The PDK used here is ASAP7 with modified .lib files: the timing, capacitance and power values were changed, while the .lef, .gds and wire RC files are unchanged. All results below are for the modified .lib, and differ from what the original PDK gives.

<file path="src/rtl/conv3x3_stream.sv">
//------------------------------------------------------------------------------
// Module   : conv3x3_stream
// Purpose  : Joins three row streams (rows y-1, y, y+1), applies a runtime
//            selectable 3x3 kernel (bypass / Gaussian / Sobel) across beat
//            boundaries with border replication and emits one filtered row.
// Ports    : i_clk, i_rst                  clock, synchronous active-high reset
//            i_lineN_data_valid/_data      row y-1 / y / y+1 input beats
//            o_lineN_data_ack              common join acknowledge
//            o_data_valid/o_data/i_data_ack filtered output beat handshake
//            i_mode                        0/3 bypass, 1 Gaussian, 2 Sobel
//            i_line_beats                  beats per line (0 behaves as 1)
//            o_busy                        beat held or output pending
// Options  : CONV3X3_SOBEL_EN - when defined mode 2 computes Sobel,
//            otherwise the Sobel datapath is absent and mode 2 is bypass.
// Revision : 1.0 - initial release
//------------------------------------------------------------------------------
`default_nettype none

module conv3x3_stream #(
    parameter int PIX_W = 8,
    parameter int PIX_N = 8,
    parameter int LB_W  = 16
) (
    input  logic                   i_clk,
    input  logic                   i_rst,
    input  logic                   i_line1_data_valid,
    input  logic                   i_line2_data_valid,
    input  logic                   i_line3_data_valid,
    input  logic [PIX_W*PIX_N-1:0] i_line1_data,
    input  logic [PIX_W*PIX_N-1:0] i_line2_data,
    input  logic [PIX_W*PIX_N-1:0] i_line3_data,
    output logic                   o_line1_data_ack,
    output logic                   o_line2_data_ack,
    output logic                   o_line3_data_ack,
    output logic                   o_data_valid,
    output logic [PIX_W*PIX_N-1:0] o_data,
    input  logic                   i_data_ack,
    input  logic [1:0]             i_mode,
    input  logic [LB_W-1:0]        i_line_beats,
    output logic                   o_busy
);

    localparam int DATA_W = PIX_W * PIX_N;
    localparam int ACC_W  = PIX_W + 4;

    localparam logic [1:0]       c_EMPTY   = 2'd0;  // nothing held
    localparam logic [1:0]       c_HOLD    = 2'd1;  // C held, more beats follow in this line
    localparam logic [1:0]       c_LAST    = 2'd2;  // C held and is the last beat of its line
    localparam logic [PIX_W-1:0] c_PIX_MAX = '1;

    logic [1:0]        r_state_q, w_state_d;
    logic [LB_W-1:0]   r_cnt_q, w_cnt_d;
    logic [LB_W-1:0]   r_len_q, w_len_d;
    logic [1:0]        r_mode_q, w_mode_d;
    logic              r_first_q, w_first_d;
    logic [DATA_W-1:0] r_c_q     [3];
    logic [DATA_W-1:0] w_c_d     [3];
    logic [PIX_W-1:0]  r_plast_q [3];
    logic [PIX_W-1:0]  w_plast_d [3];
    logic              r_ovalid_q, w_ovalid_d;
    logic [DATA_W-1:0] r_odata_q, w_odata_d;

    logic [DATA_W-1:0] w_row [3];
    logic [PIX_W-1:0]  w_win [3][PIX_N+2];
    logic [DATA_W-1:0] w_result;
    logic              w_adv, w_accept, w_emit, w_is_last;
    logic [LB_W-1:0]   w_len_in, w_len_cur;

    function automatic logic [PIX_W-1:0] f_gauss(
        input logic [PIX_W-1:0] tl, tc, tr, ml, mc, mr, bl, bc, br);
        logic [ACC_W-1:0] s;
        s = ACC_W'(tl) + ACC_W'(tr) + ACC_W'(bl) + ACC_W'(br)
          + (ACC_W'(tc) << 1) + (ACC_W'(ml) << 1) + (ACC_W'(mr) << 1) + (ACC_W'(bc) << 1)
          + (ACC_W'(mc) << 2) + ACC_W'(8);
        return PIX_W'(s >> 4);
    endfunction

`ifdef CONV3X3_SOBEL_EN
    function automatic logic [PIX_W-1:0] f_sobel(
        input logic [PIX_W-1:0] tl, tc, tr, ml, mr, bl, bc, br);
        logic [ACC_W-1:0] gx, gy, ax, ay, mag;
        // Two's-complement differences; magnitudes stay below 2^(PIX_W+3).
        gx  = (ACC_W'(tr) + (ACC_W'(mr) << 1) + ACC_W'(br))
            - (ACC_W'(tl) + (ACC_W'(ml) << 1) + ACC_W'(bl));
        gy  = (ACC_W'(bl) + (ACC_W'(bc) << 1) + ACC_W'(br))
            - (ACC_W'(tl) + (ACC_W'(tc) << 1) + ACC_W'(tr));
        ax  = gx[ACC_W-1] ? (~gx + ACC_W'(1)) : gx;
        ay  = gy[ACC_W-1] ? (~gy + ACC_W'(1)) : gy;
        mag = ax + ay;
        return (mag > ACC_W'(c_PIX_MAX)) ? c_PIX_MAX : PIX_W'(mag);
    endfunction
`endif

    assign w_row[0] = i_line1_data;
    assign w_row[1] = i_line2_data;
    assign w_row[2] = i_line3_data;

    // Output register is free if empty or being drained this cycle.
    assign w_adv     = !r_ovalid_q || i_data_ack;
    assign w_accept  = i_line1_data_valid && i_line2_data_valid && i_line3_data_valid
                       && w_adv && !i_rst;
    // Line length applies from beat 0, so beat 0 uses the live input value.
    assign w_len_in  = (i_line_beats == '0) ? LB_W'(1) : i_line_beats;
    assign w_len_cur = (r_cnt_q == '0) ? w_len_in : r_len_q;
    assign w_is_last = (r_cnt_q == (w_len_cur - LB_W'(1)));

    // FSM: state register
    always_ff @(posedge i_clk) begin
        if (i_rst) begin
            r_state_q <= c_EMPTY;
        end else begin
            r_state_q <= w_state_d;
        end
    end

    // FSM: next state
    always_comb begin
        w_state_d = r_state_q;
        case (r_state_q)
            c_EMPTY, c_HOLD: begin
                if (w_accept) w_state_d = w_is_last ? c_LAST : c_HOLD;
            end
            c_LAST: begin
                // Flush happens on any adv cycle; a new line may start alongside.
                if (w_accept)   w_state_d = w_is_last ? c_LAST : c_HOLD;
                else if (w_adv) w_state_d = c_EMPTY;
            end
            default: w_state_d = c_EMPTY;
        endcase
    end

    // FSM: outputs
    always_comb begin
        w_emit           = ((r_state_q == c_HOLD) && w_accept) || ((r_state_q == c_LAST) && w_adv);
        o_line1_data_ack = w_accept;
        o_line2_data_ack = w_accept;
        o_line3_data_ack = w_accept;
        o_busy           = (r_state_q != c_EMPTY) || r_ovalid_q;
    end

    // 3 x (PIX_N+2) window around C: replicated or carried left edge,
    // right edge from the incoming beat or replicated at end of line.
    always_comb begin
        for (int r = 0; r < 3; r++) begin
            for (int i = 0; i < PIX_N; i++) begin
                w_win[r][i+1] = r_c_q[r][i*PIX_W +: PIX_W];
            end
            w_win[r][0]       = r_first_q ? r_c_q[r][0 +: PIX_W] : r_plast_q[r];
            w_win[r][PIX_N+1] = (r_state_q == c_LAST) ? r_c_q[r][DATA_W-PIX_W +: PIX_W]
                                                      : w_row[r][0 +: PIX_W];
        end
    end

    always_comb begin
        w_result = '0;
        for (int i = 0; i < PIX_N; i++) begin
            case (r_mode_q)
                2'd1: w_result[i*PIX_W +: PIX_W] = f_gauss(
                          w_win[0][i], w_win[0][i+1], w_win[0][i+2],
                          w_win[1][i], w_win[1][i+1], w_win[1][i+2],
                          w_win[2][i], w_win[2][i+1], w_win[2][i+2]);
`ifdef CONV3X3_SOBEL_EN
                2'd2: w_result[i*PIX_W +: PIX_W] = f_sobel(
                          w_win[0][i], w_win[0][i+1], w_win[0][i+2],
                          w_win[1][i],                w_win[1][i+2],
                          w_win[2][i], w_win[2][i+1], w_win[2][i+2]);
`endif
                default: w_result[i*PIX_W +: PIX_W] = w_win[1][i+1];
            endcase
        end
    end

    // Datapath next-state
    always_comb begin
        w_cnt_d    = r_cnt_q;
        w_len_d    = r_len_q;
        w_mode_d   = r_mode_q;
        w_first_d  = r_first_q;
        w_c_d      = r_c_q;
        w_plast_d  = r_plast_q;
        w_ovalid_d = r_ovalid_q;
        w_odata_d  = r_odata_q;
        if (w_accept) begin
            for (int r = 0; r < 3; r++) begin
                w_c_d[r]     = w_row[r];
                w_plast_d[r] = r_c_q[r][DATA_W-PIX_W +: PIX_W];
            end
            w_first_d = (r_cnt_q == '0);
            w_cnt_d   = w_is_last ? '0 : (r_cnt_q + LB_W'(1));
            if (r_cnt_q == '0) begin
                w_len_d  = w_len_in;
                w_mode_d = i_mode;
            end
        end
        if (w_emit) begin
            w_ovalid_d = 1'b1;
            w_odata_d  = w_result;
        end else if (i_data_ack) begin
            w_ovalid_d = 1'b0;
        end
    end

    always_ff @(posedge i_clk) begin
        if (i_rst) begin
            r_cnt_q    <= '0;
            r_len_q    <= LB_W'(1);
            r_mode_q   <= 2'd0;
            r_first_q  <= 1'b1;
            r_ovalid_q <= 1'b0;
            r_odata_q  <= '0;
            for (int r = 0; r < 3; r++) begin
                r_c_q[r]     <= '0;
                r_plast_q[r] <= '0;
            end
        end else begin
            r_cnt_q    <= w_cnt_d;
            r_len_q    <= w_len_d;
            r_mode_q   <= w_mode_d;
            r_first_q  <= w_first_d;
            r_ovalid_q <= w_ovalid_d;
            r_odata_q  <= w_odata_d;
            r_c_q      <= w_c_d;
            r_plast_q  <= w_plast_d;
        end
    end

    assign o_data_valid = r_ovalid_q;
    assign o_data       = r_odata_q;

endmodule

`default_nettype wire

</file>
<file path="config.mk">
export PLATFORM = asap7
export DESIGN_NAME = conv3x3_stream
export DESIGN_NICKNAME = d
export VERILOG_FILES = /design/src/rtl/conv3x3_stream.sv
export SDC_FILE = /design/constraint.sdc
export NUM_CORES = 1
export LEC_CHECK = 0
export ABC_AREA = 1
export BUFFER_PORTS_ARGS = -buffer_cell BUFx2_ASAP7_75t_R
export CORE_ASPECT_RATIO = 1.25
export CORE_MARGIN = 1
export CORE_UTILIZATION = 35
export CORNER = WC
export DETAILED_ROUTE_END_ITERATION = 6
export SYNTH_ARGS = -nofsm -noshare
export SYNTH_HDL_FRONTEND = slang
export SYNTH_SLANG_ARGS = --single-unit
export WC_NLDM_LIB_FILES = /design/modified/asap7sc7p5t_AO_RVT_SS_nldm_211120.lib /design/modified/asap7sc7p5t_INVBUF_RVT_SS_nldm_220122.lib /design/modified/asap7sc7p5t_OA_RVT_SS_nldm_211120.lib /design/modified/asap7sc7p5t_SIMPLE_RVT_SS_nldm_211120.lib /design/modified/asap7sc7p5t_SEQ_RVT_SS_nldm_220123.lib
</file>
<file path="constraint.sdc">
# times in ps, capacitances in fF
create_clock -name i_clk -period 2960 [get_ports i_clk]
set_input_delay 888 -clock i_clk [delete_from_list [all_inputs] [get_ports i_clk]]
set_output_delay 888 -clock i_clk [all_outputs]
set_load 2 [all_outputs]
</file>
<file path="asap7_excerpts/config.mk">
# Excerpt of asap7/config.mk
# A value set with ?= is a default, which the design's own settings replace.
export DONT_USE_CELLS          = *x1p*_ASAP7* *xp*_ASAP7*
export DONT_USE_CELLS          += SDF* ICG*
export MIN_ROUTING_LAYER       ?= M2
export MIN_CLK_ROUTING_LAYER   ?= M4
export MAX_ROUTING_LAYER       ?= M7
</file>
<file path="asap7_excerpts/tech.lef">
# Excerpt of asap7/lef/asap7_tech_1x_201209.lef
LAYER M1
  TYPE ROUTING ;
  DIRECTION VERTICAL ;
  PITCH 0.036 ;
  WIDTH 0.018 ;
END M1
LAYER M2
  TYPE ROUTING ;
  DIRECTION HORIZONTAL ;
  WIDTH 0.018 ;
  PITCH 0.045 0.036 ;
END M2
LAYER M3
  TYPE ROUTING ;
  DIRECTION VERTICAL ;
  PITCH 0.036 ;
  WIDTH 0.018 ;
END M3
LAYER M4
  TYPE ROUTING ;
  DIRECTION HORIZONTAL ;
  PITCH 0.048 ;
  WIDTH 0.024 ;
END M4
LAYER M5
  TYPE ROUTING ;
  DIRECTION VERTICAL ;
  PITCH 0.048 ;
  WIDTH 0.024 ;
END M5
LAYER M6
  TYPE ROUTING ;
  DIRECTION HORIZONTAL ;
  PITCH 0.064 ;
  WIDTH 0.032 ;
END M6
LAYER M7
  TYPE ROUTING ;
  DIRECTION VERTICAL ;
  PITCH 0.064 ;
  WIDTH 0.032 ;
  TYPE ROUTING ;
  DIRECTION VERTICAL ;
END M7
# Excerpt of asap7/lef/asap7sc7p5t_28_R_1x_220121a.lef
SITE asap7sc7p5t
  CLASS CORE ;
  SIZE 0.054 BY 0.270 ;
END asap7sc7p5t
</file>
<file path="asap7_excerpts/setRC.tcl">
# Excerpt of asap7/setRC.tcl
# kohm/um and fF/um, for estimates until the routed wires are extracted.
set_layer_rc -layer M2 -resistance 4.62311E-02 -capacitance 1.84542E-01
set_layer_rc -layer M3 -resistance 3.63251E-02 -capacitance 1.53955E-01
set_layer_rc -layer M4 -resistance 2.03083E-02 -capacitance 1.89434E-01
set_layer_rc -layer M5 -resistance 1.93005E-02 -capacitance 1.71593E-01
set_layer_rc -layer M6 -resistance 1.18619E-02 -capacitance 1.76146E-01
set_layer_rc -layer M7 -resistance 1.25311E-02 -capacitance 1.47030E-01
set_wire_rc -signal -resistance 3.23151E-02 -capacitance 1.73323E-01
set_wire_rc -clock -resistance 5.13971E-02 -capacitance 1.44549E-01
</file>
<file path="asap7_excerpts/modified/cells.lib">
/* Modified .lib (not the original ASAP7 values) */
/* Excerpt of the modified library that the flow read. Cells: for some kinds of gate, the type with
   the most total area after synthesis of the first run. It also covers part of the worst setup path
   after layout of the first run. Some of that path's arcs have their delay table, with only the
   index points near the path's slews and loads. Further tables are examples, with their first few
   index points only. Units and nominal conditions, the same in each file, are given once.
   Everything else is left out. */
/* /design/modified/asap7sc7p5t_AO_RVT_SS_nldm_211120.lib (modified) */
library (asap7sc7p5t_AO_RVT_SS_nldm_211120) {
  delay_model : table_lookup;
  capacitive_load_unit (1,ff);
  leakage_power_unit : "1pW";
  time_unit : "1ps";
  voltage_unit : "1V";
  nom_voltage : 0.63;
  lu_table_template (delay_template_7x7_x1) {
    variable_1 : input_net_transition;
    variable_2 : total_output_net_capacitance;
  }
  cell (AO21x1_ASAP7_75t_R) {
    area : 0.08748;
    leakage_power () {
      value : 941.386;
    }
    pin (Y) {
      direction : output;
      function : "(A1 * A2) + (B)";
      max_capacitance : 46.08;
      timing () {
        related_pin : "A1";
        timing_sense : positive_unate;
        timing_type : combinational;
        cell_rise (delay_template_7x7_x1) {
          index_1 ("5, 10, 20");
          index_2 ("0.72, 1.44, 2.88");
          values ( \
            "31.8895, 38.6754, 51.1776", \
            "33.5214, 40.3113, 52.8117", \
            "36.6777, 43.4233, 55.9278" \
          );
        }
      }
    }
    pin (A1) {
      direction : input;
      capacitance : 0.401315;
    }
    pin (A2) {
      direction : input;
      capacitance : 0.412037;
    }
    pin (B) {
      direction : input;
      capacitance : 0.41273;
    }
  }
}
/* /design/modified/asap7sc7p5t_INVBUF_RVT_SS_nldm_220122.lib (modified) */
library (asap7sc7p5t_INVBUF_RVT_SS_nldm_211120) {
  lu_table_template (delay_template_7x7_x1) {
    variable_1 : input_net_transition;
    variable_2 : total_output_net_capacitance;
  }
  power_lut_template (power_template_7x7_x1) {
    variable_1 : input_transition_time;
    variable_2 : total_output_net_capacitance;
  }
  cell (BUFx2_ASAP7_75t_R) {
    area : 0.0729;
    leakage_power () {
      value : 2206.5;
    }
    pin (Y) {
      direction : output;
      function : "A";
      max_capacitance : 92.16;
      timing () {
        related_pin : "A";
        timing_sense : positive_unate;
        timing_type : combinational;
        cell_fall (delay_template_7x7_x1) {
          index_1 ("80, 160");
          index_2 ("1.44, 2.88, 5.76");
          values ( \
            "70.4988, 77.3504, 88.6272", \
            "90.5207, 98.1067, 109.975" \
          );
        }
      }
    }
    pin (A) {
      direction : input;
      capacitance : 0.34442;
    }
  }
  cell (BUFx4_ASAP7_75t_R) {
    area : 0.10206;
    pin (Y) {
      direction : output;
      function : "A";
      max_capacitance : 184.32;
      timing () {
        related_pin : "A";
        timing_sense : positive_unate;
        timing_type : combinational;
        cell_rise (delay_template_7x7_x1) {
          index_1 ("5, 10");
          index_2 ("11.52, 23.04, 46.08, 92.16");
          values ( \
            "68.7032, 95.0814, 146.615, 249.078", \
            "71.1263, 97.5268, 149.09, 251.502" \
          );
        }
      }
    }
    pin (A) {
      direction : input;
      capacitance : 0.347742;
    }
  }
  cell (BUFx6f_ASAP7_75t_R) {
    area : 0.1458;
    pin (Y) {
      direction : output;
      function : "A";
      max_capacitance : 184.32;
      timing () {
        related_pin : "A";
        timing_sense : positive_unate;
        timing_type : combinational;
        cell_rise (delay_template_7x7_x1) {
          index_1 ("20, 40, 80");
          index_2 ("23.04, 46.08");
          values ( \
            "67.9142, 102.403", \
            "77.0941, 111.548", \
            "90.3754, 124.901" \
          );
        }
      }
    }
    pin (A) {
      direction : input;
      capacitance : 0.761083;
    }
  }
  cell (INVx1_ASAP7_75t_R) {
    area : 0.04374;
    leakage_power () {
      value : 445.51;
    }
    pin (Y) {
      direction : output;
      function : "!A";
      max_capacitance : 46.08;
      internal_power () {
        related_pin : "A";
        rise_power (power_template_7x7_x1) {
          index_1 ("5, 10");
          index_2 ("0.72, 1.44, 2.88");
          values ( \
            "0.0690324, 0.0700981, 0.0708557", \
            "0.0670591, 0.0685781, 0.0694711" \
          );
        }
      }
    }
    pin (A) {
      direction : input;
      capacitance : 0.532465;
    }
  }
  cell (INVx4_ASAP7_75t_R) {
    area : 0.08748;
    pin (Y) {
      direction : output;
      function : "!A";
      max_capacitance : 184.32;
      timing () {
        related_pin : "A";
        timing_sense : negative_unate;
        timing_type : combinational;
        cell_fall (delay_template_7x7_x1) {
          index_1 ("80, 160, 320");
          index_2 ("5.76, 11.52, 23.04, 46.08, 92.16");
          values ( \
            "40.9399, 56.8763, 79.86, 116.785, 189.099", \
            "55.5289, 77.7777, 110.399, 156.671, 230.356", \
            "75.5326, 106.517, 151.875, 217.054, 310.41" \
          );
        }
      }
    }
    pin (A) {
      direction : input;
      capacitance : 1.99726;
    }
  }
}
/* /design/modified/asap7sc7p5t_OA_RVT_SS_nldm_211120.lib (modified) */
library (asap7sc7p5t_OA_RVT_SS_nldm_211120) {
  lu_table_template (delay_template_7x7_x1) {
    variable_1 : input_net_transition;
    variable_2 : total_output_net_capacitance;
  }
  cell (OA211x2_ASAP7_75t_R) {
    area : 0.11664;
    leakage_power () {
      value : 1459.07;
    }
    pin (Y) {
      direction : output;
      function : "(A1 * B * C) + (A2 * B * C)";
      max_capacitance : 92.16;
      timing () {
        related_pin : "A1";
        timing_sense : positive_unate;
        timing_type : combinational;
        cell_rise (delay_template_7x7_x1) {
          index_1 ("5, 10");
          index_2 ("1.44, 2.88");
          values ( \
            "35.9422, 42.1405", \
            "37.2603, 43.4434" \
          );
        }
      }
    }
    pin (A1) {
      direction : input;
      capacitance : 0.402741;
    }
    pin (A2) {
      direction : input;
      capacitance : 0.428449;
    }
    pin (B) {
      direction : input;
      capacitance : 0.324798;
    }
    pin (C) {
      direction : input;
      capacitance : 0.333889;
    }
  }
}
/* /design/modified/asap7sc7p5t_SIMPLE_RVT_SS_nldm_211120.lib (modified) */
library (asap7sc7p5t_SIMPLE_RVT_SS_nldm_211120) {
  lu_table_template (delay_template_7x7_x1) {
    variable_1 : input_net_transition;
    variable_2 : total_output_net_capacitance;
  }
  power_lut_template (power_template_7x7_x1) {
    variable_1 : input_transition_time;
    variable_2 : total_output_net_capacitance;
  }
  cell (AND3x1_ASAP7_75t_R) {
    area : 0.08748;
    leakage_power () {
      value : 859.446;
    }
    pin (Y) {
      direction : output;
      function : "(A * B * C)";
      max_capacitance : 46.08;
      timing () {
        related_pin : "A";
        timing_sense : positive_unate;
        timing_type : combinational;
        cell_rise (delay_template_7x7_x1) {
          index_1 ("5, 10, 20");
          index_2 ("0.72, 1.44");
          values ( \
            "50.1626, 59.288", \
            "52.0561, 61.1277", \
            "56.3964, 65.4946" \
          );
        }
      }
    }
    pin (A) {
      direction : input;
      capacitance : 0.543181;
    }
    pin (B) {
      direction : input;
      capacitance : 0.506022;
    }
    pin (C) {
      direction : input;
      capacitance : 0.50524;
    }
  }
  cell (FAx1_ASAP7_75t_R) {
    area : 0.20412;
    leakage_power () {
      value : 2155.55;
    }
    pin (CON) {
      direction : output;
      function : "(!A * !B) + (!A * !CI) + (!B * !CI)";
      max_capacitance : 46.08;
      timing () {
        related_pin : "A";
        timing_sense : negative_unate;
        timing_type : combinational;
        cell_rise (delay_template_7x7_x1) {
          index_1 ("5, 10");
          index_2 ("0.72, 1.44, 2.88");
          values ( \
            "31.6363, 41.757, 61.8285", \
            "33.4843, 43.636, 63.7555" \
          );
        }
      }
      internal_power () {
        related_pin : "CI";
        when : "(!A * B)";
        rise_power (power_template_7x7_x1) {
          index_1 ("5, 10, 20");
          index_2 ("0.72, 1.44, 2.88");
          values ( \
            "0.116462, 0.116877, 0.117423", \
            "0.115752, 0.116468, 0.117151", \
            "0.113949, 0.114841, 0.115928" \
          );
        }
      }
    }
    pin (SN) {
      direction : output;
      function : "(A * B * !CI) + (A * !B * CI) + (!A * B * CI) + (!A * !B * !CI)";
      max_capacitance : 46.08;
    }
    pin (A) {
      direction : input;
      capacitance : 1.39558;
    }
    pin (B) {
      direction : input;
      capacitance : 1.52701;
    }
    pin (CI) {
      direction : input;
      capacitance : 1.15876;
    }
  }
  cell (NAND2x1_ASAP7_75t_R) {
    area : 0.08748;
    leakage_power () {
      value : 571.144;
    }
    pin (Y) {
      direction : output;
      function : "(!A) + (!B)";
      max_capacitance : 46.08;
    }
    pin (A) {
      direction : input;
      capacitance : 0.776915;
    }
    pin (B) {
      direction : input;
      capacitance : 0.776533;
    }
  }
  cell (NAND3x1_ASAP7_75t_R) {
    area : 0.16038;
    pin (Y) {
      direction : output;
      function : "(!A) + (!B) + (!C)";
      max_capacitance : 46.08;
      timing () {
        related_pin : "C";
        timing_sense : negative_unate;
        timing_type : combinational;
        cell_rise (delay_template_7x7_x1) {
          index_1 ("160, 320");
          index_2 ("0.72, 1.44");
          values ( \
            "74.0142, 84.5428", \
            "104.1, 117.934" \
          );
        }
      }
    }
    pin (A) {
      direction : input;
      capacitance : 1.01245;
    }
    pin (B) {
      direction : input;
      capacitance : 0.983732;
    }
    pin (C) {
      direction : input;
      capacitance : 0.940195;
    }
  }
  cell (NOR2x1_ASAP7_75t_R) {
    area : 0.08748;
    leakage_power () {
      value : 784.467;
    }
    pin (Y) {
      direction : output;
      function : "(!A * !B)";
      max_capacitance : 46.08;
      timing () {
        related_pin : "A";
        timing_sense : negative_unate;
        timing_type : combinational;
        cell_rise (delay_template_7x7_x1) {
          index_1 ("5, 10");
          index_2 ("0.72, 1.44");
          values ( \
            "15.897, 21.1981", \
            "17.7576, 23.098" \
          );
        }
      }
    }
    pin (A) {
      direction : input;
      capacitance : 0.648741;
    }
    pin (B) {
      direction : input;
      capacitance : 0.659401;
    }
  }
  cell (OR3x1_ASAP7_75t_R) {
    area : 0.08748;
    leakage_power () {
      value : 1382;
    }
    pin (Y) {
      direction : output;
      function : "(A) + (B) + (C)";
      max_capacitance : 46.08;
      timing () {
        related_pin : "A";
        timing_sense : positive_unate;
        timing_type : combinational;
        cell_rise (delay_template_7x7_x1) {
          index_1 ("5, 10, 20");
          index_2 ("0.72, 1.44");
          values ( \
            "19.4433, 24.369", \
            "21.206, 26.1559", \
            "24.7212, 29.6448" \
          );
        }
      }
    }
    pin (A) {
      direction : input;
      capacitance : 0.477786;
    }
    pin (B) {
      direction : input;
      capacitance : 0.444486;
    }
    pin (C) {
      direction : input;
      capacitance : 0.444939;
    }
  }
  cell (XOR2x2_ASAP7_75t_R) {
    area : 0.16038;
    leakage_power () {
      value : 1777.43;
    }
    pin (Y) {
      direction : output;
      function : "(A * !B) + (!A * B)";
      max_capacitance : 92.16;
      timing () {
        related_pin : "A";
        timing_sense : positive_unate;
        timing_type : combinational;
        when : "!B";
        cell_rise (delay_template_7x7_x1) {
          index_1 ("5, 10");
          index_2 ("1.44, 2.88");
          values ( \
            "54.1023, 64.1023", \
            "56.4879, 66.4665" \
          );
        }
      }
    }
    pin (A) {
      direction : input;
      capacitance : 0.677804;
    }
    pin (B) {
      direction : input;
      capacitance : 0.720925;
    }
  }
}
/* /design/modified/asap7sc7p5t_SEQ_RVT_SS_nldm_220123.lib (modified) */
library (asap7sc7p5t_SEQ_RVT_SS_nldm_220123) {
  lu_table_template (delay_template_7x7) {
    variable_1 : input_net_transition;
    variable_2 : total_output_net_capacitance;
  }
  power_lut_template (passive_power_template_7x1) {
    variable_1 : input_transition_time;
  }
  cell (DFFHQNx1_ASAP7_75t_R) {
    area : 0.2916;
    leakage_power () {
      value : 1763.01;
    }
    pin (QN) {
      direction : output;
      function : "IQN";
      max_capacitance : 46.08;
      timing () {
        related_pin : "CLK";
        timing_sense : non_unate;
        timing_type : rising_edge;
        cell_rise (delay_template_7x7) {
          index_1 ("5, 10, 20");
          index_2 ("0.72, 1.44, 2.88");
          values ( \
            "90.2505, 100.26, 116.651", \
            "92.6177, 102.621, 119.019", \
            "97.4387, 107.435, 123.828" \
          );
        }
      }
    }
    pin (CLK) {
      direction : input;
      capacitance : 0.330512;
      internal_power () {
        when : "(!D * !QN)";
        fall_power (passive_power_template_7x1) {
          index_1 ("5, 10, 20");
          values ( \
            "0.28432, 0.282995, 0.280414" \
          );
        }
      }
    }
    pin (D) {
      direction : input;
      capacitance : 0.388297;
    }
    ff (IQN,IQNN) {
      clocked_on : "CLK";
      next_state : "!D";
    }
  }
}
</file>
The following results are with the modified .lib, not the original.
# --- Word-level counts from Yosys, hierarchy flattened ---
# Index checks and enable logic that the tools add are counted.
classes:
  add_sub_neg: 74
  reduce_logical: 19
  eq_ne: 6
  muxes: 24
ops:
  columns: ["operator", "count"]
  rows:
  - ["adder 12 x 9 -> 12 bit", 24]
  - ["two-way mux 8 bit", 14]
  - ["adder 11 x 9 -> 12 bit", 8]
  - ["adder 12 x 10 -> 12 bit", 8]
  - ["adder 12 x 4 -> 12 bit (second input constant)", 8]
  - ["adder 10 x 8 -> 11 bit", 8]
  - ["adder 9 x 8 -> 10 bit", 8]
  - ["adder 8 x 8 -> 9 bit", 8]
  - ["two-way mux 16 bit", 3]
  - ["logical NOT 16 bit", 2]
  - ["adder 16 x 1 -> 16 bit (second input constant)", 1]
  - ["== test 16 bit", 1]
  - ["subtractor 16 x 1 -> 16 bit (second input constant)", 1]
  - ["two-way mux 2 bit", 4]
  - ["logical AND 1 bit", 6]
  - ["== test 2 x 1 -> 1 bit (second input constant)", 2]
  - ["one-hot mux 2 bit (2 select lines)", 1]
  - ["AND reduction 2 bit", 2]
  - ["nonzero test 2 bit", 2]
  - ["logical OR 1 bit", 3]
  - ["!= test 3 bit (second input constant)", 1]
  - ["== test 2 bit (second input constant)", 1]
  - ["logical NOT 1 bit", 2]
  - ["logical NOT 2 bit", 1]
  - ["3 further kinds", 4]
totals:
  register_bits: 318

# --- Longest topological paths before layout ---
# Gate-level depths: netlist of the first run.
logic_depth:
  depth_word: 12
  depth_mapped: 26
  mapped_depth_nobuf: 24

# --- Worst setup path after synthesis of the first run ---
# OpenSTA, ideal clock, no wires.
synth_path:
  path_kind: "input to output"
  start: "input port i_rst"
  end: "output port o_line2_data_ack"
  stages: 8
  t_arrival_ps: 1338.4
  path_slack_ps: 733.6
  t_required_ps: 2072.0
  path_cell_list: "BUFx2 -> INVx1 -> NAND3x1 -> BUFx2 -> INVx1 -> BUFx2 -> BUFx2 -> BUFx2"
synth_between:
  elab_chain_len: 2
synth_lines:
  columns: ["element", "line_no", "text"]
  rows:
  - ["from (decl)", "25", "input logic i_rst,"]
  - ["logical NOT 1 bit", "101", "&& w_adv && !i_rst;"]
  - ["logical AND 1 bit", "101", null]
  - ["to (decl)", "33", "output logic o_line2_data_ack,"]
# Every way passes these cells.

# --- Final worst setup path of the first run ---
# Ends and elaborated chain as after synthesis.

# --- Use of the excerpt's cells after synthesis of the first run ---
synth_cell_usage:
  columns: ["cell_type", "count", "area_um2"]
  rows:
  - ["DFFHQNx1", 318, 92.729]
  - ["FAx1", 417, 85.118]
  - ["INVx1", 747, 32.674]
  - ["BUFx2", 395, 28.796]
  - ["AO21x1", 283, 24.757]
  - ["NOR2x1", 213, 18.633]
  - ["NAND2x1", 190, 16.621]
  - ["AND3x1", 177, 15.484]
  - ["OA211x2", 101, 11.781]
  - ["XOR2x2", 70, 11.227]
  - ["OR3x1", 33, 2.887]
  - ["BUFx6f", 7, 1.021]
  - ["NAND3x1", 6, 0.962]
  - ["other types (30)", 471, 57.781]
  - ["total", 3428, 400.469]

# --- Cell delays on the worst setup path of the routed design of the first run ---
# With extracted wires. A load is pins plus wire; the timer also models wire resistance, so a delay can differ from the table's value at that load.
layout_launch:
  path_kind: "input to output"
  input_arrival_ps: 888.0
layout_path_arcs:
  columns: ["cell_type", "arc", "edges", "wire_delay_in_ps", "input_transition_ps", "fanout", "output_load_fF", "cell_delay_ps"]
  rows:
  - ["BUFx4", "A -> Y", "rise -> rise", 0.0, 0.1, 25, 26.02, 91.6]
  - ["INVx4", "A -> Y", "rise -> fall", 21.4, 163.3, 44, 30.25, 114.7]
  - ["NAND3x1", "C -> Y", "fall -> rise", 22.0, 178.3, 1, 0.81, 78.8]
  - ["BUFx6f", "A -> Y", "rise -> rise", 0.1, 79.0, 44, 37.05, 96.7]
  - ["INVx4", "A -> Y", "rise -> fall", 14.2, 152.1, 33, 22.56, 98.5]
  - ["BUFx2", "A -> Y", "fall -> fall", 3.8, 135.9, 1, 2.22, 88.4]
layout_path_end:
  t_arrival_ps: 1518.5
  t_required_ps: 2072.0
  path_slack_ps: 553.5

The following results are with the modified .lib, not the original.
==> results.py, run 1 <==
metrics = {
    "outcome": {
        "status": "complete, no violations",
    },
    "cts": {
        "numCtsBuffers": 25,
        "cts_root_buf": "BUFx8",
        "post-cts-setup-buffer-count": 0,
        "numClockSinks": 318,
        "ctsHoldBuffers": 0,
        "path_clk_slew_ps": 27,
        "cts_max_path_buffers": 3,
        "htreeDepth": 1,
        "clk_latency_ps": 186,
        "ctsResizeCount": 0,
        "cts_tree": "built",
    },
    "yosys": {
        "synthFlopType": "DFFHQNx1",
        "synth_area_leaders": "DFFHQNx1 (23%), FAx1 (21%), INVx1 (8.2%), BUFx2 (7.2%), AO21x1 (6.2%)",
        "synth.net_count": 4061,
        "ys_types": 43,
        "syn-cell-area_sq_um": 400,
        "ys_ff_latch": 318,
        "yosysSeqAreaShare_pct": 23.2,
        "syn_area_per_cell_sq_um": 0.117,
        "synth_top_area_cell": "DFFHQNx1",
        "yosys_warnings": 1,
        "async_reset_ff_share_pct": 0,
        "yosys.area.top_type_share_pct": 23.2,
        "netlist_instances": 3428,
    },
    "timing": {
        "final_max_slew_viol_count": 0,
        "fin_crit_sh_pct": 81.3,
        "finalSetupViolCount": 0,
        "skew_ps": 14.4,
        "fin_setup_tns_ps": 0,
        "relSlewSlack_pct": 19.8,
        "rsz0062_at_grt": "false",
        "worstMarginPinSlew_ps": 257,
        "max_clock_freq_mhz": 416,
        "fin_crit_ps": 2407,
        "hold_violations": 0,
    },
    "die": {
        "die_h_um": 39.8,
        "dieWidth_um": 32.3,
        "coreArea_sq_um": 1130,
        "row_count": 139,
        "io_pins": 285,
        "initial_utilization_pct": 35.3,
        "dieArea_sq_um": 1280,
    },
    "critical_path": {
        "cp_data_required_time_ps": 2072,
        "critical_path.top_delay_family": "buffers and inverters",
        "slowest_delay_ps": 115,
        "cp_max_fo": 44,
        "worstPathArrival_ps": 1519,
        "path_cells": "BUFx4 > INVx4 > NAND3x1 > BUFx6f > INVx4 > BUFx2",
        "critical_path_class": "in2out",
        "crit_top_cell": "INVx4",
        "crit_path_start_kind": "input port",
        "crit_buf_inv": 5,
        "endpoint_kind": "output port",
        "worst_path_max_delay_cell": "INVx4",
    },
    "power": {
        "power.density_nw_per_um2": 652,
        "peakVddDrop_uv": 419,
        "p_leak_nw": 3450,
    },
    "drt": {
        "dr.pass1.iters": 4,
        "drt_wl_total_um": 10900,
        "drcViolationCount": 0,
        "wl_per_cell_um": 2.95,
        "m3_length_um": 5660,
        "vias_per_cell": 7.27,
        "drtIter0Drc": 555,
        "ant_nets": 0,
        "vias": 27000,
        "wl_m4_um": 1310,
        "m2_length_um": 3650,
    },
    "placement": {
        "placed_cells": 3669,
        "port_buffers": 284,
        "gp_congestion": 0.608,
        "hpwl_um": 8950,
    },
    "final_layout": {
        "areaGrowthSynthToFinish_pct": 3.11,
        "fillers": 5618,
        "fin_nets": 3981,
        "layout-drive-gt1-share_pct": 23.1,
        "antenna_cells": 0,
        "final_cells": 3714,
    },
    "global_routing": {
        "grt_max_degree": 73,
        "grt_usage_pct": 10.2,
        "first_global_vias": 24700,
        "grt_pass1_wl_um": 15700,
        "overflow": 0,
    },
    "run": {
        "drv_cap": 0,
    },
    "worst_hold_path": {
        "hold_path_class": "reg2reg",
    },
}
==> placed cells by master, fill, tap and decap left out, drive strengths merged <==
master  Yosys  final
AO22        1      1
NAND2     199    199
XNOR2      36     36
BUF       415    344
INV       763    772
DFFHQN    318    318
OA21       95     95
AND2       52     52
OAI21      87     87
AO221       4      4
AOI211      1      1
OR2        11     11
AO32        2      2
OR5         1      1
AOI22       2      2
AOI21      59     59
NAND3       8      8
OR4         4      4
OAI22       5      5
AND3      178    178
OR3        33     33
XOR2       70     70
AO21      283    283
OA211     101    101
NOR2      219    219
OA31        1      1
MAJ        15     15
AOI221     25     25
NOR3       23     23
FA        417    417
==> worst reg2reg max path: stages (launching register included) <==
cell and delay [ps]:
DFFHQNx1 114, INVx1 44, NOR2x1 70, INVx2 31
BUFx6f 79, NOR2x1 73, AO21x1 64, FAx1 72
INVx1 37, FAx1 121, INVx1 55, FAx1 76
INVx1 41, FAx1 114, XNOR2x2 129, OR2x2 44
AOI21x1 33, AOI21x1 35, AND2x2 61, OAI21x1 25
AOI21x1 26, NOR2x1 18
==> area by class of cell <==
cell class              instances  area, sq um  share of cell area, %
well taps                     348         10.1                   2.46
flip-flops and latches        318         92.7                   22.5
inverters                     763         34.0                   8.22
clock buffers                  36         8.88                   2.15
multi-input cells            1932          242                   58.7
clock inverters                 9        0.685                  0.166
repair buffers                308         24.2                   5.87
==> where the power goes <==
part	switching [mW]	leakage, nW	total, mW	internal (mW)
registers	0.00342	459	0.0695	0.0656
logic	0.0618	2770	0.111	0.0463
clock network	0.0335	225	0.0888	0.0551
total	0.0987	3450	0.269	0.167
==> state kept, by name (all words and copies together) (netlist names) <==
| signal | cells |
|---|---|
| r_len_q | 16 |
| o_data_valid | 1 |
| r_plast_q | 24 |
| o_data | 64 |
| r_first_q | 1 |
| r_mode_q | 2 |
| r_c_q | 192 |
| r_state_q | 2 |
| r_cnt_q | 16 |
==> path summary, 6_finish.rpt <==
path | startpoint | to | slack (ps) | depth (start not counted)
worst max-delay path | i_rst | o_line2_data_ack | 553 | 6
worst min-delay path | o_data[57] | o_data[57] | 119 | 1
worst max register to register | r_state_q[0] | o_data[61] | 1561 | 21
worst min register to register | o_data[57] | o_data[57] | 119 | 1
==> synth_stat cells, types with 6 or more instances <==
| master | n |
|---|---|
| XNOR2x2 | 36 |
| BUFx4f | 6 |
| OA211x2 | 101 |
| INVx3 | 10 |
| MAJx2 | 15 |
| DFFHQNx1 | 318 |
| AND3x1 | 177 |
| BUFx2 | 395 |
| NOR2x1 | 213 |
| NOR2x2 | 6 |
| OA21x2 | 95 |
| OR2x2 | 11 |
| AOI221x1 | 25 |
| OR3x1 | 33 |
| BUFx6f | 7 |
| OAI21x1 | 87 |
| NOR3x1 | 21 |
| NAND2x1 | 190 |
| AND2x2 | 52 |
| FAx1 | 417 |
| XOR2x2 | 70 |
| INVx1 | 747 |
| AO21x1 | 283 |
| NAND2x2 | 9 |
| AOI21x1 | 59 |
| NAND3x1 | 6 |
==> stage by stage <==
step,hold slack (ps),setup WS [ps],cell area [sq um],util [%],power [mW]
2_1_floorplan,112,734,400,-,0.170
3_5_place_dp,116,573,403,35.6,0.183
4_1_cts,119,573,413,36.4,0.270
6_report,119,553,413,36.4,0.269
5_1_grt,124,522,413,36.4,0.280
3_3_place_gp,116,579,403,35.6,0.182
==> cells by family after synthesis <==
group	Yosys count	synth area share [%]
adder cells (fa/ha/maj)	432	21.7
XOR/XNOR	106	4.25
flip-flops	318	23.2
buffers and inverters	1178	16.4
AND/OR/NAND/NOR	728	16.8
AO/OA/AOI/OAI	666	17.7
==> layer usage <==
metal | up-vias | track usage [%] | part of all wire [%]
M2 | 15700 | 22.4 | 33
M5 | 0 | 1.89 | 2.9
M4 | 212 | 3.10 | 12
M7 | - | 0 | 0
M6 | 0 | 0 | 0
M3 | 1799 | 22.2 | 52
M1 | 9239 | - | -
(Power assumes the default switching activity.)
==> run 2: changes to the inputs <==
--- a/config.mk
+++ b/config.mk
@@ -5,7 +5,7 @@
 export SDC_FILE = /design/constraint.sdc
 export NUM_CORES = 1
 export LEC_CHECK = 0
-export ABC_AREA = 1
+export ABC_AREA = 0
 export BUFFER_PORTS_ARGS = -buffer_cell BUFx2_ASAP7_75t_R
 export CORE_ASPECT_RATIO = 1.25
 export CORE_MARGIN = 1
==> constraint.sdc (replaced) <==
# times in ps, capacitances in fF
create_clock -name i_clk -period 2310 [get_ports i_clk]
set_input_delay 693 -clock i_clk [delete_from_list [all_inputs] [get_ports i_clk]]
set_output_delay 693 -clock i_clk [all_outputs]
set_load 2 [all_outputs]
The following results are with the modified .lib, not the original.
==> results.py, run 2 <==
metrics = {
    "power": {
        "power.density_nw_per_um2": 1230,
        "p_leak_nw": 3550,
        "peakVddDrop_uv": 469,
        "total_power_mw": 0.508,
    },
    "yosys": {
        "async_reset_ff_share_pct": 0,
        "synth_area_leaders": "DFFHQNx1 (24%), FAx1 (22%), AO21x1 (7.3%), INVx1 (7.2%), OA21x2 (6.9%)",
        "synthFlopType": "DFFHQNx1",
        "ys_types": 51,
        "yosysSeqAreaShare_pct": 24.1,
        "yosys.area.top_type_share_pct": 24.1,
        "syn_area_per_cell_sq_um": 0.125,
        "yosys_warnings": 1,
        "synth.net_count": 3720,
        "yosysMostFrequentCell": "INVx1",
        "synth.top_cells.by_count": "INVx1 (631), FAx1 (417), AO21x1 (322), DFFHQNx1 (318), OA21x2 (262)",
        "netlist_instances": 3087,
        "syn-cell-area_sq_um": 385,
        "ys_ff_latch": 318,
        "synth_top_area_cell": "DFFHQNx1",
    },
    "drt": {
        "dr.pass1.iters": 4,
        "wl_per_cell_um": 3.28,
        "ant_nets": 0,
        "drtIter0Drc": 659,
        "vias": 27600,
        "drcViolationCount": 0,
        "vias_per_cell": 7.77,
        "drt_wl_total_um": 11700,
    },
    "cts": {
        "htreeDepth": 1,
        "path_clk_slew_ps": 26,
        "post-cts-setup-buffer-count": 0,
        "cts_root_buf": "BUFx8",
        "cts_tree": "built",
        "numClockSinks": 318,
        "numCtsBuffers": 25,
        "ctsHoldBuffers": 0,
        "ctsResizeCount": 0,
        "clk_latency_ps": 188,
        "cts_max_path_buffers": 3,
    },
    "timing": {
        "worstMarginPinSlew_ps": 238,
        "relSlewSlack_pct": 25.8,
        "skew_ps": 18.1,
        "final_max_slew_viol_count": 0,
        "finalSetupViolCount": 0,
        "fin_crit_sh_pct": 77.0,
        "fin_crit_ps": 1779,
        "fin_setup_tns_ps": 0,
        "hold_violations": 0,
        "whs_ps": 113,
        "max_clock_freq_mhz": 562,
        "rsz0062_at_grt": "false",
    },
    "die": {
        "io_pins": 285,
        "row_count": 136,
        "dieWidth_um": 31.7,
        "coreArea_sq_um": 1090,
        "die_h_um": 39.1,
        "initial_utilization_pct": 35.4,
        "dieArea_sq_um": 1240,
    },
    "final_layout": {
        "fin_nets": 3826,
        "layout-drive-gt1-share_pct": 34.3,
        "areaGrowthSynthToFinish_pct": 7.14,
        "largest_register": "r_c_q",
        "final_common_cell": "INVx1",
        "fin_area_sq_um": 412,
        "antenna_cells": 0,
        "final_cell_mix": "INVx1 (628), FAx1 (417), AO21x1 (322), DFFHQNx1 (315), BUFx2 (286)",
        "fillers": 5356,
        "fin_util_pct": 37.9,
        "largest_reg_flops": 192,
    },
    "global_routing": {
        "grt_use_m2_pct": 25.6,
        "grt_use_m4_pct": 3.22,
        "top_usage_layer": "M2",
        "gr-usage-m3_pct": 23.2,
        "overflow": 0,
        "first_global_vias": 24600,
        "grt_max_degree": 88,
        "grt_usage_pct": 11.2,
        "grt_pass1_wl_um": 16500,
    },
    "critical_path": {
        "critical_path_class": "in2out",
        "crit_path_start_kind": "input port",
        "worstPathArrival_ps": 1086,
        "endpoint_kind": "output port",
        "cp_data_required_time_ps": 1617,
        "cp_max_fo": 38,
    },
    "run": {
        "drv_cap": 0,
    },
    "worst_hold_path": {
        "hold_path_class": "reg2reg",
    },
    "placement": {
        "port_buffers": 284,
        "place_area_sq_um": 403,
        "hpwl_um": 9380,
        "gp_congestion": 0.624,
    },
    "outcome": {
        "status": "complete, no violations",
    },
}
==> run 2: cell types whose count changed in the layout (fill, tap and decap cells not counted), moves of 22 or more <==
| cell | change |
|---|---|
| AND2x2 | +29 |
| AND3x1 | -111 |
| AOI221x1 | -24 |
| NAND2x1 | -85 |
| INVx1 | -114 |
| OAI21x1 | -27 |
| OR3x1 | +25 |
| AOI21x1 | -38 |
| MAJx2 | +22 |
| OA21x2 | +167 |
| AO21x1 | +39 |
| XNOR2x2 | +77 |
| NOR2x1 | -183 |
==> run 2: worst max-delay path, stage by stage <==
cell,delay (ps)
BUFx4,47
BUFx6f,72
OR4x1,76
BUFx6f,60
INVx4,63
BUFx2,68
==> run 2: final cells by class <==
type | count | area, sq um | share of cell area [%]
flip-flops and latches | 318 | 92.8 | 22.5
clock buffers | 34 | 8.79 | 2.13
well taps | 341 | 9.94 | 2.41
clock inverters | 11 | 0.875 | 0.212
inverters | 631 | 27.7 | 6.72
repair buffers | 328 | 27.1 | 6.59
multi-input cells | 1889 | 245 | 59.4
==> run 2: path summary, 6_finish.rpt <==
kind / cells past startpoint / endpoint / slack [ps] / start
max: 6 / o_line2_data_ack / 531 / i_rst
min: 1 / o_data[28] / 113 / o_data[28]
max reg2reg: 20 / o_data[55] / 875 / r_c_q[121]
min reg2reg: 1 / o_data[28] / 113 / o_data[28]
==> run 2: cell families (layout without fill, tap and decap cells) <==
| logic type | after synthesis | count (layout) | synth area share (%) |
|---|---|---|---|
| simple gates | 422 | 422 | 10.1 |
| buf+inv | 880 | 1004 | 12.2 |
| flops | 318 | 318 | 24.1 |
| xor+xnor | 167 | 167 | 6.96 |
| fa+ha+maj | 454 | 454 | 23.4 |
| compound gates | 846 | 846 | 23.2 |
==> run 2: layer usage <==
metal | wire [um] | up-vias
M7 | 11 | -
M3 | 5760 | 2108
M5 | 397 | 10
M4 | 1510 | 256
M2 | 3980 | 16100
M1 | - | 9104
M6 | 7 | 2
==> run 2: power breakdown <==
| group | internal [mW] | switching, mW | leakage [nW] |
|---|---|---|---|
| registers | 0.0853 | 0.00655 | 468 |
| logic | 0.153 | 0.147 | 2850 |
| clock network | 0.0708 | 0.0427 | 227 |
| total | 0.309 | 0.196 | 3550 |
==> run 2: through the flow <==
stage / setup slack [ps] / cells
after floorplan: 525 / 3087
after global placement: 528 / 3507
after detailed placement: 526 / 3507
after CTS: 525 / 3552
after global routing: 518 / 3552
final: 531 / 3552
==> run 3: changes to the inputs <==
==> constraint.sdc (replaced) <==
# times in ps, capacitances in fF
create_clock -name i_clk -period 1675 [get_ports i_clk]
set_input_delay 502.5 -clock i_clk [delete_from_list [all_inputs] [get_ports i_clk]]
set_output_delay 502.5 -clock i_clk [all_outputs]
set_load 2 [all_outputs]
The following results are with the modified .lib, not the original.
==> results.py, run 3 (same netlist as run 2, synthesis figures left out) <==
metrics = {
    "drt": {
        "drt_wl_total_um": 11700,
        "ant_nets": 0,
        "drtIter0Drc": 773,
        "wl_per_cell_um": 3.28,
        "drcViolationCount": 0,
        "vias": 27700,
        "vias_per_cell": 7.79,
        "dr.pass1.iters": 4,
    },
    "critical_path": {
        "critical_path_class": "reg2reg",
        "endpoint_kind": "flop",
        "crit_path_end": "o_data[55]",
        "worstPathArrival_ps": 1557,
        "cp_data_required_time_ps": 1833,
        "cp-startpoint": "r_c_q[106]",
        "reg2reg_from": "r_c_q[106]",
        "cp_max_fo": 4,
        "crit_path_start_kind": "flop",
        "ff2ff_path_depth": 22,
        "r2r_slack_ps": 277,
        "r2r-end": "o_data[55]",
    },
    "global_routing": {
        "grt_use_m4_pct": 2.96,
        "grt_use_m2_pct": 25.7,
        "gr-usage-m3_pct": 23.6,
        "grt_usage_pct": 11.2,
        "first_global_vias": 24400,
        "grt_max_degree": 69,
        "overflow": 0,
        "top_usage_layer": "M2",
        "grt_pass1_wl_um": 16400,
    },
    "cts": {
        "post-cts-setup-buffer-count": 0,
        "ctsHoldBuffers": 0,
        "ctsResizeCount": 0,
        "cts_max_path_buffers": 3,
        "numClockSinks": 318,
        "cts_tree": "built",
        "cts_root_buf": "BUFx8",
        "numCtsBuffers": 25,
        "clk_latency_ps": 189,
        "htreeDepth": 1,
        "path_clk_slew_ps": 29,
    },
    "timing": {
        "finalSetupViolCount": 0,
        "relSlewSlack_pct": 21.4,
        "max_clock_freq_mhz": 715,
        "skew_ps": 16.6,
        "fin_setup_tns_ps": 0,
        "final_max_slew_viol_count": 0,
        "rsz0062_at_grt": "false",
        "fin_crit_ps": 1398,
        "whs_ps": 113,
        "fin_ws_ps": 277,
        "worstMarginPinSlew_ps": 252,
        "fin_crit_sh_pct": 83.5,
        "hold_violations": 0,
    },
    "power": {
        "p_sw_mw": 0.274,
        "peakVddDrop_uv": 643,
        "p_leak_nw": 3550,
        "power.density_nw_per_um2": 1700,
        "total_power_mw": 0.702,
        "switching_share_pct": 39.0,
        "combPwrFrac_pct": 59.2,
        "p_seq_share_pct": 18.1,
        "p_clk_share_pct": 22.6,
        "internal-power_mw": 0.425,
    },
    "final_layout": {
        "final_common_cell": "INVx1",
        "antenna_cells": 0,
        "final_cells": 3553,
        "largest_reg_flops": 192,
        "multi_input_area_sq_um": 245,
        "seqCellArea_sq_um": 92.8,
        "layout-drive-gt1-share_pct": 34.3,
        "fin_util_pct": 37.9,
        "fin_area_sq_um": 412,
        "areaGrowthSynthToFinish_pct": 7.17,
        "largest_register": "r_c_q",
        "final_cell_mix": "INVx1 (628), FAx1 (417), AO21x1 (322), DFFHQNx1 (315), BUFx2 (285)",
        "fin_nets": 3826,
        "fillers": 5374,
    },
    "die": {
        "row_count": 136,
        "die_h_um": 39.1,
        "dieWidth_um": 31.7,
        "coreArea_sq_um": 1090,
        "initial_utilization_pct": 35.4,
        "io_pins": 285,
        "dieArea_sq_um": 1240,
    },
    "worst_hold_path": {
        "hold_start": "o_data[48]",
        "hold_path_class": "reg2reg",
    },
    "placement": {
        "port_buffers": 284,
        "post-place-ws_ps": 119,
        "gp_congestion": 0.623,
        "place_area_sq_um": 403,
        "placed_cells": 3507,
        "hpwl_um": 9360,
    },
    "run": {
        "drv_cap": 0,
    },
    "outcome": {
        "status": "complete, no violations",
    },
}
==> run 3: how the worst min path moves through the flow <==
| stage | end | slack, ps | depth (start not counted) |
|---|---|---|---|
| after floorplan | o_data[48] | 107 | 1 |
| after global placement | o_data[39] | 110 | 2 |
| after detailed placement | o_data[5] | 110 | 1 |
| after CTS | o_data[5] | 114 | 1 |
| after global routing | o_data[39] | 115 | 2 |
| final | o_data[48] | 113 | 1 |
==> run 3: final cells by class <==
type	count	area share (%)
clock buffer	32	2.09
clock inverter	14	0.286
inverter	631	6.72
multi-input combinational	1889	59.4
sequential	318	22.5
tap	341	2.41
timing repair buffer	328	6.58
==> run 3: power by group through the flow <==
stage	clock network [mW]	registers, mW	logic [mW]
2_1_floorplan	0	0.128	0.370
3_3_place_gp	0	0.131	0.411
3_5_place_dp	0	0.131	0.413
4_1_cts	0.160	0.127	0.415
5_1_grt	0.166	0.128	0.437
6_report	0.159	0.127	0.416
==> run 3: layer usage <==
metal	wire length [um]	vias up	part of all wire, %
M1	-	9097	-
M2	4050	16300	35
M3	5860	2063	50
M4	1410	243	12
M5	333	0	2.9
M6	0	0	0
M7	0	-	0
==> run 3: worst max-delay path, stage by stage (launching register included) <==
cell      delay, ps
DFFHQNx1        136
INVx1            95
FAx1             98
INVx1            40
FAx1             70
INVx1            37
FAx1             69
INVx1            39
FAx1            140
AO21x1           61
OA21x2           29
OA21x2           43
FAx1             37
INVx1            46
MAJx2            54
MAJx2            53
MAJx2            50
MAJx2            51
MAJx2            49
MAJx2            47
AND3x1           43
OAI22x1          21
AND2x2           55
